<file path="config.mk">
export PLATFORM = asap7
export DESIGN_NAME = uart_recv
export DESIGN_NICKNAME = d
export VERILOG_FILES = /design/src/rtl/uart_pkg.sv /design/src/rtl/uart_sync.sv /design/src/rtl/uart_recv.sv
export SDC_FILE = /design/constraint.sdc
export NUM_CORES = 1
export LEC_CHECK = 0
export ABC_AREA = 1
export CAP_MARGIN = 25
export CELL_PAD_IN_SITES_DETAIL_PLACEMENT = 1
export CELL_PAD_IN_SITES_GLOBAL_PLACEMENT = 1
export CORE_UTILIZATION = 45
export CORNER = TC
export DETAILED_ROUTE_END_ITERATION = 8
export DONT_BUFFER_PORTS = 1
export PLACE_DENSITY_LB_ADDON = 0.1
export SETUP_SLACK_MARGIN = 2.0
export SKIP_LAST_GASP = 1
export SLEW_MARGIN = 20
export SYNTH_ARGS = -nofsm -noshare
export SYNTH_HDL_FRONTEND = slang
export SYNTH_SLANG_ARGS = --single-unit
</file>
<file path="constraint.sdc">
# times in ps, capacitances in fF
create_clock -name i_clk -period 705 [get_ports i_clk]
set_input_delay 141 -clock i_clk [delete_from_list [all_inputs] [get_ports i_clk]]
set_output_delay 141 -clock i_clk [all_outputs]
set_load 5 [all_outputs]
</file>
<file path="src/rtl/uart_pkg.sv">
// Shared UART definitions for the receive and transmit paths.
// Contents: receiver FSM state encoding, frame data width, stop and idle line levels.
package uart_pkg;

  localparam int unsigned UART_DATA_BITS  = 8;
  localparam logic        UART_STOP_LEVEL = 1'b1;
  localparam logic        UART_IDLE_LEVEL = 1'b1;

  typedef enum logic [2:0] {
    StIdle,
    StStart,
    StData,
    StStop,
    StBreak
  } uart_state_e;

endpackage

</file>
<file path="src/rtl/uart_sync.sv">
// Multi-flop synchroniser for one asynchronous input bit. Flops reset to 1.
// Reusable for any async input that idles high.
// Ports:
//   i_clk   - system clock, rising edge
//   i_rst   - synchronous active-high reset
//   i_async - asynchronous input
//   o_sync  - synchronised output (last stage)
module uart_sync #(
  parameter int unsigned SYNC_STAGES = 2
) (
  input  logic i_clk,
  input  logic i_rst,
  input  logic i_async,
  output logic o_sync
);

  logic [SYNC_STAGES-1:0] r_sync;

  always_ff @(posedge i_clk) begin
    if (i_rst) begin
      r_sync <= '1;
    end else begin
      r_sync <= {r_sync[SYNC_STAGES-2:0], i_async};
    end
  end

  assign o_sync = r_sync[SYNC_STAGES-1];

endmodule

</file>
<file path="src/rtl/uart_recv.sv">
// UART receiver, 8N1, LSB first, idle-high line. Start-bit timing is taken from the
// line itself; each bit is sampled at its centre by a local bit-period counter.
// Ports:
//   i_clk        - system clock, rising edge
//   i_rst        - synchronous active-high reset
//   i_uart_din   - asynchronous serial line, idle high
//   o_recv_data  - last good byte, held until the next good frame
//   o_recv_valid - one-cycle strobe, o_recv_data updated this cycle
//   o_frame_err  - one-cycle strobe, stop bit sampled low
//   o_recv_busy  - FSM not idle (includes waiting out a break)
module uart_recv
  import uart_pkg::*;
#(
  parameter int unsigned CLKS_PER_BIT = 434,
  parameter int unsigned SYNC_STAGES  = 2
) (
  input  logic                      i_clk,
  input  logic                      i_rst,
  input  logic                      i_uart_din,
  output logic [UART_DATA_BITS-1:0] o_recv_data,
  output logic                      o_recv_valid,
  output logic                      o_frame_err,
  output logic                      o_recv_busy
);

  localparam int unsigned CntW = $clog2(CLKS_PER_BIT);
  localparam int unsigned BitW = $clog2(UART_DATA_BITS);
  localparam logic [CntW-1:0] HalfLast = CntW'(CLKS_PER_BIT / 2 - 1);
  localparam logic [CntW-1:0] FullLast = CntW'(CLKS_PER_BIT - 1);
  localparam logic [BitW-1:0] BitLast  = BitW'(UART_DATA_BITS - 1);

  logic                      w_rx_s;
  uart_state_e               r_state;
  logic [CntW-1:0]           r_clk_cnt;
  logic [BitW-1:0]           r_bit_cnt;
  logic [UART_DATA_BITS-1:0] r_shift;
  logic [UART_DATA_BITS-1:0] r_data;
  logic                      r_valid;
  logic                      r_err;

  uart_sync #(
    .SYNC_STAGES(SYNC_STAGES)
  ) u_sync (
    .i_clk  (i_clk),
    .i_rst  (i_rst),
    .i_async(i_uart_din),
    .o_sync (w_rx_s)
  );

  always_ff @(posedge i_clk) begin
    if (i_rst) begin
      r_state   <= StIdle;
      r_clk_cnt <= '0;
      r_bit_cnt <= '0;
      r_shift   <= '0;
      r_data    <= '0;
      r_valid   <= 1'b0;
      r_err     <= 1'b0;
    end else begin
      r_valid <= 1'b0;
      r_err   <= 1'b0;
      unique case (r_state)
        StIdle: begin
          r_clk_cnt <= '0;
          if (w_rx_s != UART_IDLE_LEVEL) begin
            r_state <= StStart;
          end
        end
        StStart: begin
          if (r_clk_cnt == HalfLast) begin
            r_clk_cnt <= '0;
            // A start bit that is gone by mid-bit was a glitch.
            if (w_rx_s == UART_IDLE_LEVEL) begin
              r_state <= StIdle;
            end else begin
              r_state   <= StData;
              r_bit_cnt <= '0;
            end
          end else begin
            r_clk_cnt <= r_clk_cnt + CntW'(1);
          end
        end
        StData: begin
          if (r_clk_cnt == FullLast) begin
            r_clk_cnt <= '0;
            r_shift   <= {w_rx_s, r_shift[UART_DATA_BITS-1:1]};
            if (r_bit_cnt == BitLast) begin
              r_state <= StStop;
            end else begin
              r_bit_cnt <= r_bit_cnt + BitW'(1);
            end
          end else begin
            r_clk_cnt <= r_clk_cnt + CntW'(1);
          end
        end
        StStop: begin
          if (r_clk_cnt == FullLast) begin
            r_clk_cnt <= '0;
            if (w_rx_s == UART_STOP_LEVEL) begin
              r_data  <= r_shift;
              r_valid <= 1'b1;
              r_state <= StIdle;
            end else begin
              r_err   <= 1'b1;
              r_state <= StBreak;
            end
          end else begin
            r_clk_cnt <= r_clk_cnt + CntW'(1);
          end
        end
        StBreak: begin
          // Hold off until the line returns high so a break cannot look like a start.
          r_clk_cnt <= '0;
          if (w_rx_s == UART_IDLE_LEVEL) begin
            r_state <= StIdle;
          end
        end
        default: begin
          r_state   <= StIdle;
          r_clk_cnt <= '0;
        end
      endcase
    end
  end

  assign o_recv_data  = r_data;
  assign o_recv_valid = r_valid;
  assign o_frame_err  = r_err;
  assign o_recv_busy  = (r_state != StIdle);

endmodule

</file>
==> results.txt, run 1 <==
Once detail routing completed, the nets flagged for antenna violations numbered 0. The final-stage net count was 230. The count of mapped cells out of synthesis is 226.

The worst clock skew on the final layout came out at 5.75 ps. The path class of the tightest hold or removal check is reg -> reg. Sequential cells account for 53.8% of the total power.

The cell type of the slowest stage on the worst timing path is DFFHQNx1_ASAP7_75t_R. The vertical extent of the die works out to 10.0 um. The predominant post-synthesis flop cell is DFFHQNx1_ASAP7_75t_R.

In this run, post-CTS hold repair placed 0 buffers. Of all nets on the critical path, the largest fanout is 7. Together, buffers and inverters on the worst path number 0. Startpoint class of the critical path: a flip-flop.

The clock network burns 32.2% of the power. The post-synthesis cell area was 28.8 um^2. OpenSTA, run right after detailed placement, puts the worst setup slack at 339 ps.

The capture instance of the worst register-to-register path is o_recv_data[5]. The measured slew at the worst slew-check pin came out at 194 ps. The reported leakage power is 26.6 nW. The top-level I/O count was 14; the number of nets produced by synthesis was 229. Measured in cells, the most critical reg-to-reg path has a length of 7. The number of buffer cells added on primary ports works out to 0. The area occupied by multi-input gates was 15.3 um^2; the setup TNS after final layout was 0 ps. The wire length of the first global-routing pass is 791 um. In the synthesized netlist, the cells that appear most often are INVx1_ASAP7_75t_R (41), DFFHQNx1_ASAP7_75t_R (35), NOR2x1_ASAP7_75t_R (22).

The final route contains 1674 vias. The initial core utilization came out at 46.4%. The run gives 2 as the maximum clock path buffer count. Among all cell types in the netlist, the one instantiated most often is INVx1_ASAP7_75t_R. Detailed placement ended at an HPWL of 365 um.

The power density of the placed cells was 3730 nW/um^2. Post-CTS timing repair inserted 0 buffers for setup. The root buffer cell was BUFx2_ASAP7_75t_R. The tools report the floorplan die area as 100 um^2.

Walking the worst path, the cells encountered are NAND2x1. The placed instances occupy a cell area of 29.4 um^2. The via count of the first global-routing pass was 1747; the average wire per standard cell was 1.58 um. The cell family with the largest share of critical-path delay is flip-flops.

The run gives 53 ps as the clock latency reported for the late side of the worst-skew pair. Startpoint of the worst register-to-register path: r_state[2]. The last weighted congestion value of the routability-driven placer is 0.521.

The placeable core region is 62.2 um^2. The critical path starts at r_state[2]. The most critical setup path has its endpoint at o_recv_busy. For this run, design rule violations remaining after detail routing come to 0. The worst ir drop on vdd was 0.000920 V; the worst hold-check slack was 45.6 ps.

Once layout is done, the placed cells without fillers occupy 30.1 um^2. The switching share of total power was 30.0%; the number of vias per cell after detailed routing was 5.85. Registers take 10.2 um^2. The width of the die was 10.0 um.

The tool flagged a number of max-cap violations equal to 0. The worst setup path is captured at an output pin. The number of warnings issued by yosys is 1, and the number of rows created at floorplan is 29. The run gives 0.0337 mW as the switching power. For this run, the top clock speed supported by timing is 2830 MHz. The tools report the number of hold-slack violations in the final timing report as 0. Setup repair after global routing left no endpoint under its margin.

The H-tree depth reported by CTS came out at 2. Across every metal layer, demand over resource in global routing totals 6.16%. In this run, synthesis produced a sequential element count of 35. The clock slew at the register clock pins of the worst setup and hold paths was 35 ps. The worst setup path is of the reg -> out kind. The number of gates resized after CTS was 0. The largest total area in the synthesized netlist belongs to DFFHQNx1_ASAP7_75t_R. In this run the register-to-register setup slack is 414 ps.

By area the synthesized netlist is led by DFFHQNx1_ASAP7_75t_R (35%), OAI21x1_ASAP7_75t_R (7.3%), NOR2x1_ASAP7_75t_R (6.7%), AOI21x1_ASAP7_75t_R (6.5%), INVx1_ASAP7_75t_R (6.2%). Entering global routing, the biggest net connects 21 pins. Dividing the final minimum period by the clock period gives 50.2%. The worst max-slew margin expressed relative to the limit came out at 39.4%. The clock buffer count from CTS was 5; the share of the yosys chip area belonging to registers was 35.4%. The logs give 0 for the number of failing setup endpoints in the final timing report and 2 for the detailed-router iteration count before antenna repair.

The run gives 0 as the number of max-slew violations in the final report. The number of sinks driven by the clock tree is 35, and the fraction of registers with async set or reset after synthesis is 0%. On the worst path, the slowest cell contributes a delay of 101 ps. For the finished layout, the period the worst path requires is 354 ps. The number of fill cells came out at 408. Wires add up to 452 um.

The tools report the number of diodes as 0. The internal power of the cells totals 0.0786 mW. For the worst setup path, the data arrival time is 213 ps.

For the count of different cell masters after synthesis, the log shows 28. The fraction of post-synthesis cell area in the top cell type by area is 35.4%, and the remaining global-route overflow is 0. Synthesized area divided by synthesized cell count: 0.128 um^2.

Cells with a size suffix above 1 make up 23.2% of the layout. The run finished with clean final reports. The path length in cells of the critical path was 1. TritonCTS built the clock tree.

Combinational logic is responsible for 14.0% of the overall power. STA puts the critical path data required time at 564 ps. The first routing iteration left 32 violations.

The layout-stage area growth over the synthesis result works out to 4.50%. Across all setup checks in the final design, the least slack found is 351 ps.
==> power by group through the flow <==
| stage | logic (mW) | clock network, mW | registers [mW] |
|---|---|---|---|
| detailed placement | 0.0157 | 0 | 0.0632 |
| finish | 0.0157 | 0.0362 | 0.0605 |
| global route | 0.0166 | 0.0387 | 0.0605 |
| CTS | 0.0158 | 0.0372 | 0.0605 |
| global placement | 0.0155 | 0 | 0.0632 |
| floorplan | 0.0152 | 0 | 0.0631 |
==> placed cells by master, fill, tap and decap left out, drive strengths merged, types with 2 or more instances in the layout <==
master  instances
AND2           13
AND3           14
AND4            2
AO21            3
AOI21          16
BUF             6
DFFHQN         35
INV            48
NAND2          18
NAND3           9
NOR2           27
OA21           10
OAI21          18
OR3             2
XOR2            4
==> cell type report <==
type                    instances  area share (%)
flip-flops and latches         35            33.9
clock inverters                 2           0.581
inverters                      46            7.41
well taps                      58            5.61
multi-input cells             139            50.6
clock buffers                   6            1.89
==> per-stage QoR <==
stage | cells | power (mW) | utilization [%]
2_1_floorplan | 226 | 0.0783 | -
3_5_place_dp | 278 | 0.0789 | 47.3
6_report | 286 | 0.112 | 48.5
4_1_cts | 286 | 0.113 | 48.5
3_3_place_gp | 278 | 0.0787 | 47.3
5_1_grt | 286 | 0.116 | 48.5
==> worst min path at each step <==
stage | from | end | slack (ps) | cells after the start
2_1_floorplan | u_sync.r_sync[0] | u_sync.r_sync[1] | 46 | 1
3_3_place_gp | u_sync.r_sync[0] | u_sync.r_sync[1] | 47 | 1
3_5_place_dp | u_sync.r_sync[0] | u_sync.r_sync[1] | 47 | 1
4_1_cts | u_sync.r_sync[0] | u_sync.r_sync[1] | 46 | 1
5_1_grt | u_sync.r_sync[0] | u_sync.r_sync[1] | 47 | 1
6_report | u_sync.r_sync[0] | u_sync.r_sync[1] | 46 | 1
==> sequential cells by signal, summed over array words and instances, names as in the netlist <==
signal / count
o_frame_err: 1
o_recv_data: 8
o_recv_valid: 1
r_bit_cnt: 3
r_clk_cnt: 9
r_shift: 8
r_state: 3
u_sync.r_sync: 2
==> metal layers <==
layer / wire length [um] / share of wire (%) / track usage [%]
M2: 194 / 43 / 13.5
M4: 25 / 5.5 / 2.05
M5: 9 / 2.0 / 1.59
M7: 0 / 0 / 0
M6: 0 / 0 / 0
M3: 223 / 49 / 12.6
==> cell families after synthesis <==
| kind of cell | share of synthesized area (%) |
|---|---|
| and+or+nand+nor | 31.9 |
| buffers and inverters | 11.7 |
| AOI/OAI and AO/OA | 18.2 |
| DFF | 35.4 |
| xor gates and xnor gates | 2.78 |
No activity file was read; power rests on OpenSTA's default activity.
==> run 2: changes to the inputs <==
ABC_AREA = 0   (was 1)
clock period = 330 ps   (was 705 ps; I/O delays follow)
==> results.txt, run 2 <==
The run gives 1482 (was 1747) as the via count of the first global-routing pass. The tools report the kind of end point of the critical path as a flip-flop (was an output pin). The flip-flop count of the largest register, all copies and words added was 9 (unchanged); the detailed-router iteration count before antenna repair was 4 (was 2).

H-tree depth reported by CTS: 2 (unchanged). Critical path data required time: 369 ps (was 564 ps). The maximum clock path buffer count is 2 (unchanged).

For the remaining global-route overflow, the log shows 0 (unchanged). The number of nets produced by synthesis is 187 (was 229), and the placeable core region is 50.8 um^2 (was 62.2 um^2). Counting I/O delays and the setup requirement, the final critical path takes 293 ps.

The logs give 75.1% (was 39.4%) for the worst max-slew margin expressed relative to the limit and 4.62 ps (was 5.75 ps) for the worst clock skew on the final layout. The number of failing setup endpoints in the final timing report was 0 (unchanged). The fraction of post-synthesis cell area in the top cell type by area came out at 42.9% (was 35.4%). The count of different cell masters after synthesis came out at 26 (was 28).

The number of warnings issued by yosys was 1 (unchanged). The startpoint class of the critical path is a flip-flop (unchanged). The floorplan die area was 85.9 um^2 (was 100 um^2); the cell-internal power was 0.212 mW (was 0.0786 mW). The number of max-cap violations is 0 (unchanged).

The run gives 23.0 nW (was 26.6 nW) as the reported leakage power. Share of cells above drive strength 1: 27.3% (was 23.2%). The number of gates given a new drive strength after cts was 0 (unchanged). Most used cells in the layout excluding fill and tap cells: DFFHQNx1_ASAP7_75t_R (35), INVx1_ASAP7_75t_R (31), NAND2x1_ASAP7_75t_R (25), OA211x2_ASAP7_75t_R (20), OR4x1_ASAP7_75t_R (9) (was INVx1_ASAP7_75t_R (41), DFFHQNx1_ASAP7_75t_R (35), NOR2x1_ASAP7_75t_R (22), OAI21x1_ASAP7_75t_R (18), AOI21x1_ASAP7_75t_R (16)). The most common cell after layout, fill and taps aside was DFFHQNx1_ASAP7_75t_R (was INVx1_ASAP7_75t_R).

The average wire per standard cell was 1.65 um (was 1.58 um); the last weighted congestion value of the routability-driven placer was 0.500 (was 0.521). The run gives 14 (unchanged) as the top-level I/O count. The clock share of power is 35.6% (was 32.2%).

Fraction of registers with async set or reset after synthesis: 0% (unchanged). The logs give 18.5% (was 14.0%) for the combinational fraction of design power and 22 (was 21) for the pin count of the biggest net entering global routing. The largest register by flop count was r_clk_cnt (unchanged). Number of diodes: 0 (unchanged).

Root buffer cell: BUFx2_ASAP7_75t_R (unchanged). The layout-stage area growth over the synthesis result came out at 7.85% (was 4.50%). After layout, the worst path uses 88.7% of the clock period.

The tools report the number of hold-slack violations in the final timing report as 0 (unchanged). The tools report the global router's overall resource usage as 6.01% (was 6.16%). The number of buffer cells added on primary ports works out to 0 (unchanged). Clock latency reported for the late side of the worst-skew pair: 52 ps (was 53 ps).

The final-stage net count was 189 (was 230). Clock slew at the register clock pins of the worst setup and hold paths: 33 ps (was 35 ps). The run gives 0 (unchanged) as the post-CTS repair timing setup buffer count. The number of vias per cell after detailed routing was 6.44 (was 5.85); the residual antenna-violating net count after detailed routing was 0 (unchanged).

The measured slew at the worst slew-check pin was 79.6 ps (was 194 ps); the synthesized area divided by synthesized cell count was 0.129 um^2 (was 0.128 um^2). The critical path arrival is 332 ps (was 213 ps), and the synthesis-stage register bit count is 35 (unchanged). The switching share of total power was 27.1% (was 30.0%). The largest driver fanout on the critical path came out at 17 (was 7).

For the number of max-slew violations in the final report, the log shows 0 (unchanged). The estimated wirelength of the detail-placed design was 287 um (was 365 um); the post-synthesis cell area was 23.8 um^2 (was 28.8 um^2). The switching power is 0.0791 mW (was 0.0337 mW), and the count of mapped cells out of synthesis is 184 (was 226).

The final core utilization came out at 50.5% (was 48.5%). The flow ran to the end, and the final reports show no timing, DRC or antenna violations. The run gives 0 ps (unchanged) as the setup TNS after final layout.

The tools report the iteration-0 DRC count of the detailed router as 36 (was 32). The predominant post-synthesis flop cell is DFFHQNx1_ASAP7_75t_R (unchanged). Number of fill cells: 346 (was 408). The run gives 45.9% (was 53.8%) as the register share of total power.

The remaining routing DRC violations came out at 0 (unchanged). The vertical extent of the die is 9.27 um (was 10.0 um), and the total via count in the routed design is 1539 (was 1674). The wire length of the first global-routing pass was 676 um (was 791 um).

Cell taking the most area after synthesis: DFFHQNx1_ASAP7_75t_R (unchanged). The logs give 5 (unchanged) for the clock buffer count from CTS and 0 (unchanged) for the number of buffers added to fix hold violations after cts. The most repeated cell in the gate-level netlist after synthesis is DFFHQNx1_ASAP7_75t_R (was INVx1_ASAP7_75t_R). Most frequent cells after synthesis: DFFHQNx1_ASAP7_75t_R (35), INVx1_ASAP7_75t_R (31), NAND2x1_ASAP7_75t_R (25) (was INVx1_ASAP7_75t_R (41), DFFHQNx1_ASAP7_75t_R (35), NOR2x1_ASAP7_75t_R (22)). The power density of the placed cells was 11400 nW/um^2 (was 3730 nW/um^2).

TritonCTS built the clock tree. The type of the worst setup path is reg -> reg (was reg -> out). The width of the die was 9.27 um (was 10.0 um). Setup repair after global routing left no endpoint under its margin. Top area cells in the synthesized netlist: DFFHQNx1_ASAP7_75t_R (43%), OA211x2_ASAP7_75t_R (9.8%), NAND2x1_ASAP7_75t_R (9.2%), INVx1_ASAP7_75t_R (5.7%), OR4x1_ASAP7_75t_R (3.9%) (was DFFHQNx1_ASAP7_75t_R (35%), OAI21x1_ASAP7_75t_R (7.3%), NOR2x1_ASAP7_75t_R (6.7%), AOI21x1_ASAP7_75t_R (6.5%), INVx1_ASAP7_75t_R (6.2%)). The number of rows created at floorplan is 26 (was 29), and the worst ir drop on vdd is 0.00280 V (was 0.000920 V). The tools report the initial core utilization as 46.8% (was 46.4%). Share of the yosys chip area belonging to registers: 42.9% (was 35.4%). The maximum achievable frequency is 3420 MHz, and the number of sinks driven by the clock tree is 35 (unchanged). The total detailed-routing wirelength was 395 um (was 452 um). The worst hold-check path type was in -> reg (was reg -> reg).
-- run 2: changes by cell type in the layout (fill, tap and decap cells not counted), sizes merged, moves of 7 or more --
cell,before,now
OAI21,18,3
OA211,0,20
NAND3,9,0
NAND2,18,25
AND2,13,5
NOR2,27,4
OA21,10,3
INV,48,31
OR4,0,10
AOI21,16,1
-- run 2: power groups by stage --
stage	logic [mW]	registers, mW	clock network (mW)
final	0.0538	0.134	0.104
after global routing	0.0564	0.134	0.110
after CTS	0.0537	0.134	0.105
after detailed placement	0.0535	0.140	0
after global placement	0.0530	0.139	0
after floorplan	0.0500	0.138	0
-- run 2: area by class of cell --
| type | instances | area, um^2 | area share (%) |
|---|---|---|---|
| tap | 52 | 1.52 | 5.92 |
| sequential | 35 | 10.2 | 39.8 |
| clock buffer | 8 | 1.08 | 4.21 |
| timing repair buffer | 4 | 0.350 | 1.37 |
| inverter | 31 | 1.36 | 5.29 |
| multi-input combinational | 109 | 11.1 | 43.4 |
-- run 2: worst paths after layout --
kind	start	end	slack (ps)	cells past startpoint
setup / recovery	r_clk_cnt[8]	r_shift[0]	37	5
hold / removal	i_rst	r_bit_cnt[2]	6	1
setup reg to reg	r_clk_cnt[8]	r_shift[0]	37	5
hold reg to reg	u_sync.r_sync[0]	u_sync.r_sync[1]	46	1
-- run 2: cells by family after synthesis --
group / share of synthesized area, %
AOI/OAI and AO/OA: 15.2
xor gates and xnor gates: 2.02
buffers and inverters: 10.2
DFF: 42.9
and+or+nand+nor: 29.6
-- run 2: worst max-delay path: stages (launching register included) --
cell	delay [ps]
DFFHQNx1_ASAP7_75t_R	66
OR2x2_ASAP7_75t_R	29
OR5x1_ASAP7_75t_R	54
OR4x2_ASAP7_75t_R	80
NAND2x1_ASAP7_75t_R	21
OA211x2_ASAP7_75t_R	29
-- run 2: stage by stage --
stage                     hold slack [ps]  setup slack, ps  area, um^2  cells  total power, mW
final                                5.50             37.3        25.6    239            0.291
after global routing                 1.85             30.9        25.6    239            0.300
after CTS                            3.43             36.9        25.6    239            0.293
after detailed placement             47.0             38.7        24.6    231            0.193
after global placement               46.5             44.3        24.6    231            0.192
after floorplan                      45.7             34.1        23.8    184            0.188
-- run 2: per-layer routing --
metal / part of all wire, % / GRT usage (%) / vias up / routed length (um)
M3: 47 / 11.0 / 56 / 184
M5: 2.3 / 1.97 / 0 / 9
M6: 0 / 0 / 0 / 0
M4: 5.6 / 2.12 / 10 / 22
M1: - / - / 626 / -
M2: 45 / 14.3 / 847 / 178
M7: 0 / 0 / - / 0
==> run 3: changes to the inputs <==
CTS_BUF_LIST = BUFx8_ASAP7_75t_R   (was default)
==> results.txt, run 3 (synthesized netlist as in run 2, its figures left out) <==
The tools report the worst clock skew on the final layout as 2.79 ps (was 4.62 ps). The width of the die is 9.27 um (unchanged). The number of failing setup endpoints in the final timing report was 0 (unchanged); the number of max-slew violations in the final report was 0 (unchanged). The wire length of the first global-routing pass was 678 um (was 676 um). The combinational fraction of design power came out at 18.7% (was 18.5%). The floorplan die area is 85.9 um^2 (unchanged), and the register share of total power is 47.0% (was 45.9%).

The measured slew at the worst slew-check pin came out at 79.6 ps (about the same). The maximum clock path buffer count is 2 (unchanged), and the minimum setup slack among reg-to-reg paths is 41 ps (was 37 ps). For the reported leakage power, the log shows 22.9 nW (was 23.0 nW). The number of sinks driven by the clock tree is 35 (unchanged), and the minimum setup slack after placement is 38.7 ps (unchanged). The number of vias per cell after detailed routing was 6.51 (was 6.44).

The residual antenna-violating net count after detailed routing was 0 (unchanged). The number of gates given a new drive strength after cts was 0 (unchanged); the maximum achievable frequency was 3460 MHz (was 3420 MHz). The tools report the last weighted congestion value of the routability-driven placer as 0.500 (unchanged). The most common cell after layout, fill and taps aside is DFFHQNx1_ASAP7_75t_R (unchanged).

The tools report the number of max-cap violations as 0 (unchanged). The worst ir drop on vdd was 0.00319 V (was 0.00280 V). The total detailed-routing wirelength is 398 um (was 395 um), and the number of hold-slack violations in the final timing report is 0 (unchanged).

For the total via count in the routed design, the log shows 1556 (was 1539). The top-level I/O count was 14 (unchanged). The tools report the critical path arrival as 324 ps (was 332 ps). For the number of fill cells, the log shows 353 (was 346). The flow ran to the end, and the final reports show no timing, DRC or antenna violations. Kind of end point of the critical path: a flip-flop (unchanged).

The remaining routing DRC violations is 0 (unchanged), and the clock latency reported for the late side of the worst-skew pair is 47 ps (was 52 ps). The detailed-router iteration count before antenna repair was 2 (was 4). The remaining global-route overflow was 0 (unchanged). The logs give 0.0811 mW (was 0.0791 mW) for the switching power and 22 (unchanged) for the pin count of the biggest net entering global routing.

The largest register by flop count was r_clk_cnt (unchanged). The final critical path time including I/O delays and setup works out to 289 ps (was 293 ps). The run gives 2 (unchanged) as the H-tree depth reported by CTS.

The number of buffer cells added on primary ports is 0 (unchanged). The run gives 0 (unchanged) as the number of buffers added to fix hold violations after cts. Clock share of power: 34.3% (was 35.6%).

Type of the worst setup path: reg -> reg (unchanged). The logs give 231 (unchanged) for the number of placed instances, taps included and 43 (was 36) for the iteration-0 DRC count of the detailed router. The initial core utilization was 46.8% (unchanged); the layout-stage area growth over the synthesis result was 7.79% (was 7.85%).

The count of placed standard cells in the final layout, fillers left out is 239 (unchanged), and the clock buffer count from CTS is 5 (unchanged). The run gives 365 ps (was 369 ps) as the critical path data required time. TritonCTS built the clock tree. The estimated wirelength of the detail-placed design is 287 um (unchanged). The flip-flop count of the largest register, all copies and words added works out to 9 (unchanged). The number of diodes came out at 0 (unchanged). The tools report the number of rows created at floorplan as 26 (unchanged).

The worst hold-check path type is in -> reg (unchanged). Share of cells above drive strength 1: 26.7% (was 27.3%). Setup repair after global routing left no endpoint under its margin. The run gives 189 (unchanged) as the final-stage net count. The switching share of total power came out at 28.1% (was 27.1%). The run gives 0.207 mW (was 0.212 mW) as the cell-internal power. Root buffer cell: BUFx8_ASAP7_75t_R (was BUFx2_ASAP7_75t_R). The worst max-slew margin expressed relative to the limit was 75.1% (about the same); the power density of the placed cells was 11300 nW/um^2 (was 11400 nW/um^2). The clock slew at the register clock pins of the worst setup and hold paths is 16 ps (was 33 ps), and the average wire per standard cell is 1.67 um (was 1.65 um). The post-layout worst setup margin is 40.8 ps (was 37.3 ps), and the global router's overall resource usage is 5.98% (was 6.01%).

The final worst-path cycle share was 87.6% (was 88.7%). For the setup TNS after final layout, the log shows 0 ps (unchanged). Most used cells in the layout excluding fill and tap cells: DFFHQNx1_ASAP7_75t_R (35), INVx1_ASAP7_75t_R (32), NAND2x1_ASAP7_75t_R (25), OA211x2_ASAP7_75t_R (20), OR4x1_ASAP7_75t_R (9) (was DFFHQNx1_ASAP7_75t_R (35), INVx1_ASAP7_75t_R (31), NAND2x1_ASAP7_75t_R (25), OA211x2_ASAP7_75t_R (20), OR4x1_ASAP7_75t_R (9)). The placeable core region came out at 50.8 um^2 (unchanged). The vertical extent of the die was 9.27 um (unchanged). The startpoint class of the critical path is a flip-flop (unchanged). The tools report the via count of the first global-routing pass as 1497 (was 1482). For the post-CTS repair timing setup buffer count, the log shows 0 (unchanged).

The largest driver fanout on the critical path was 17 (unchanged).
## run 3: cell types whose count changed in the layout (fill, tap and decap cells not counted), sizes merged
cell / previous run / this run
INV: 31 / 34
BUF: 12 / 9
## run 3: worst paths after layout
kind | startpoint | end | depth (start not counted)
min reg2reg | u_sync.r_sync[0] | u_sync.r_sync[1] | 1
max | r_clk_cnt[8] | r_shift[0] | 5
max reg2reg | r_clk_cnt[8] | r_shift[0] | 5
min | i_rst | r_bit_cnt[2] | 1
## run 3: stage by stage
stage / cell area (um^2) / power (mW) / utilization [%] / hold WS [ps]
detailed placement: 24.6 / 0.193 / 48.3 / 47.0
global route: 25.6 / 0.298 / 50.4 / 15.6
global placement: 24.6 / 0.192 / 48.3 / 46.5
floorplan: 23.8 / 0.188 / - / 45.7
CTS: 25.6 / 0.290 / 50.4 / 15.2
finish: 25.6 / 0.288 / 50.4 / 15.0
## run 3: cell type report
class | instances | area [um^2] | area share (%)
multi-input cells | 109 | 11.1 | 43.4
flip-flops and latches | 35 | 10.2 | 39.8
repair buffers | 4 | 0.350 | 1.37
clock inverters | 3 | 0.190 | 0.740
well taps | 52 | 1.52 | 5.92
inverters | 31 | 1.36 | 5.29
clock buffers | 5 | 0.875 | 3.41
## run 3: power groups by stage
stage | registers, mW | clock network [mW] | logic (mW)
after floorplan | 0.138 | 0 | 0.0500
after global routing | 0.136 | 0.105 | 0.0565
final | 0.136 | 0.0989 | 0.0539
after global placement | 0.139 | 0 | 0.0530
after CTS | 0.136 | 0.100 | 0.0538
after detailed placement | 0.140 | 0 | 0.0535
## run 3: layer usage
| metal | track usage (%) | routed length [um] | vias to the layer above |
|---|---|---|---|
| M4 | 1.98 | 20 | 11 |
| M7 | 0 | 0 | - |
| M1 | - | - | 626 |
| M6 | 0 | 0 | 0 |
| M3 | 11.0 | 190 | 52 |
| M2 | 14.5 | 179 | 867 |
| M5 | 1.68 | 7 | 0 |
## run 3: critical path, cell delays in order, from the launching register on
cell                  delay, ps
DFFHQNx1_ASAP7_75t_R         61
OR2x2_ASAP7_75t_R            29
OR5x1_ASAP7_75t_R            54
OR4x2_ASAP7_75t_R            80
NAND2x1_ASAP7_75t_R          21
OA211x2_ASAP7_75t_R          29
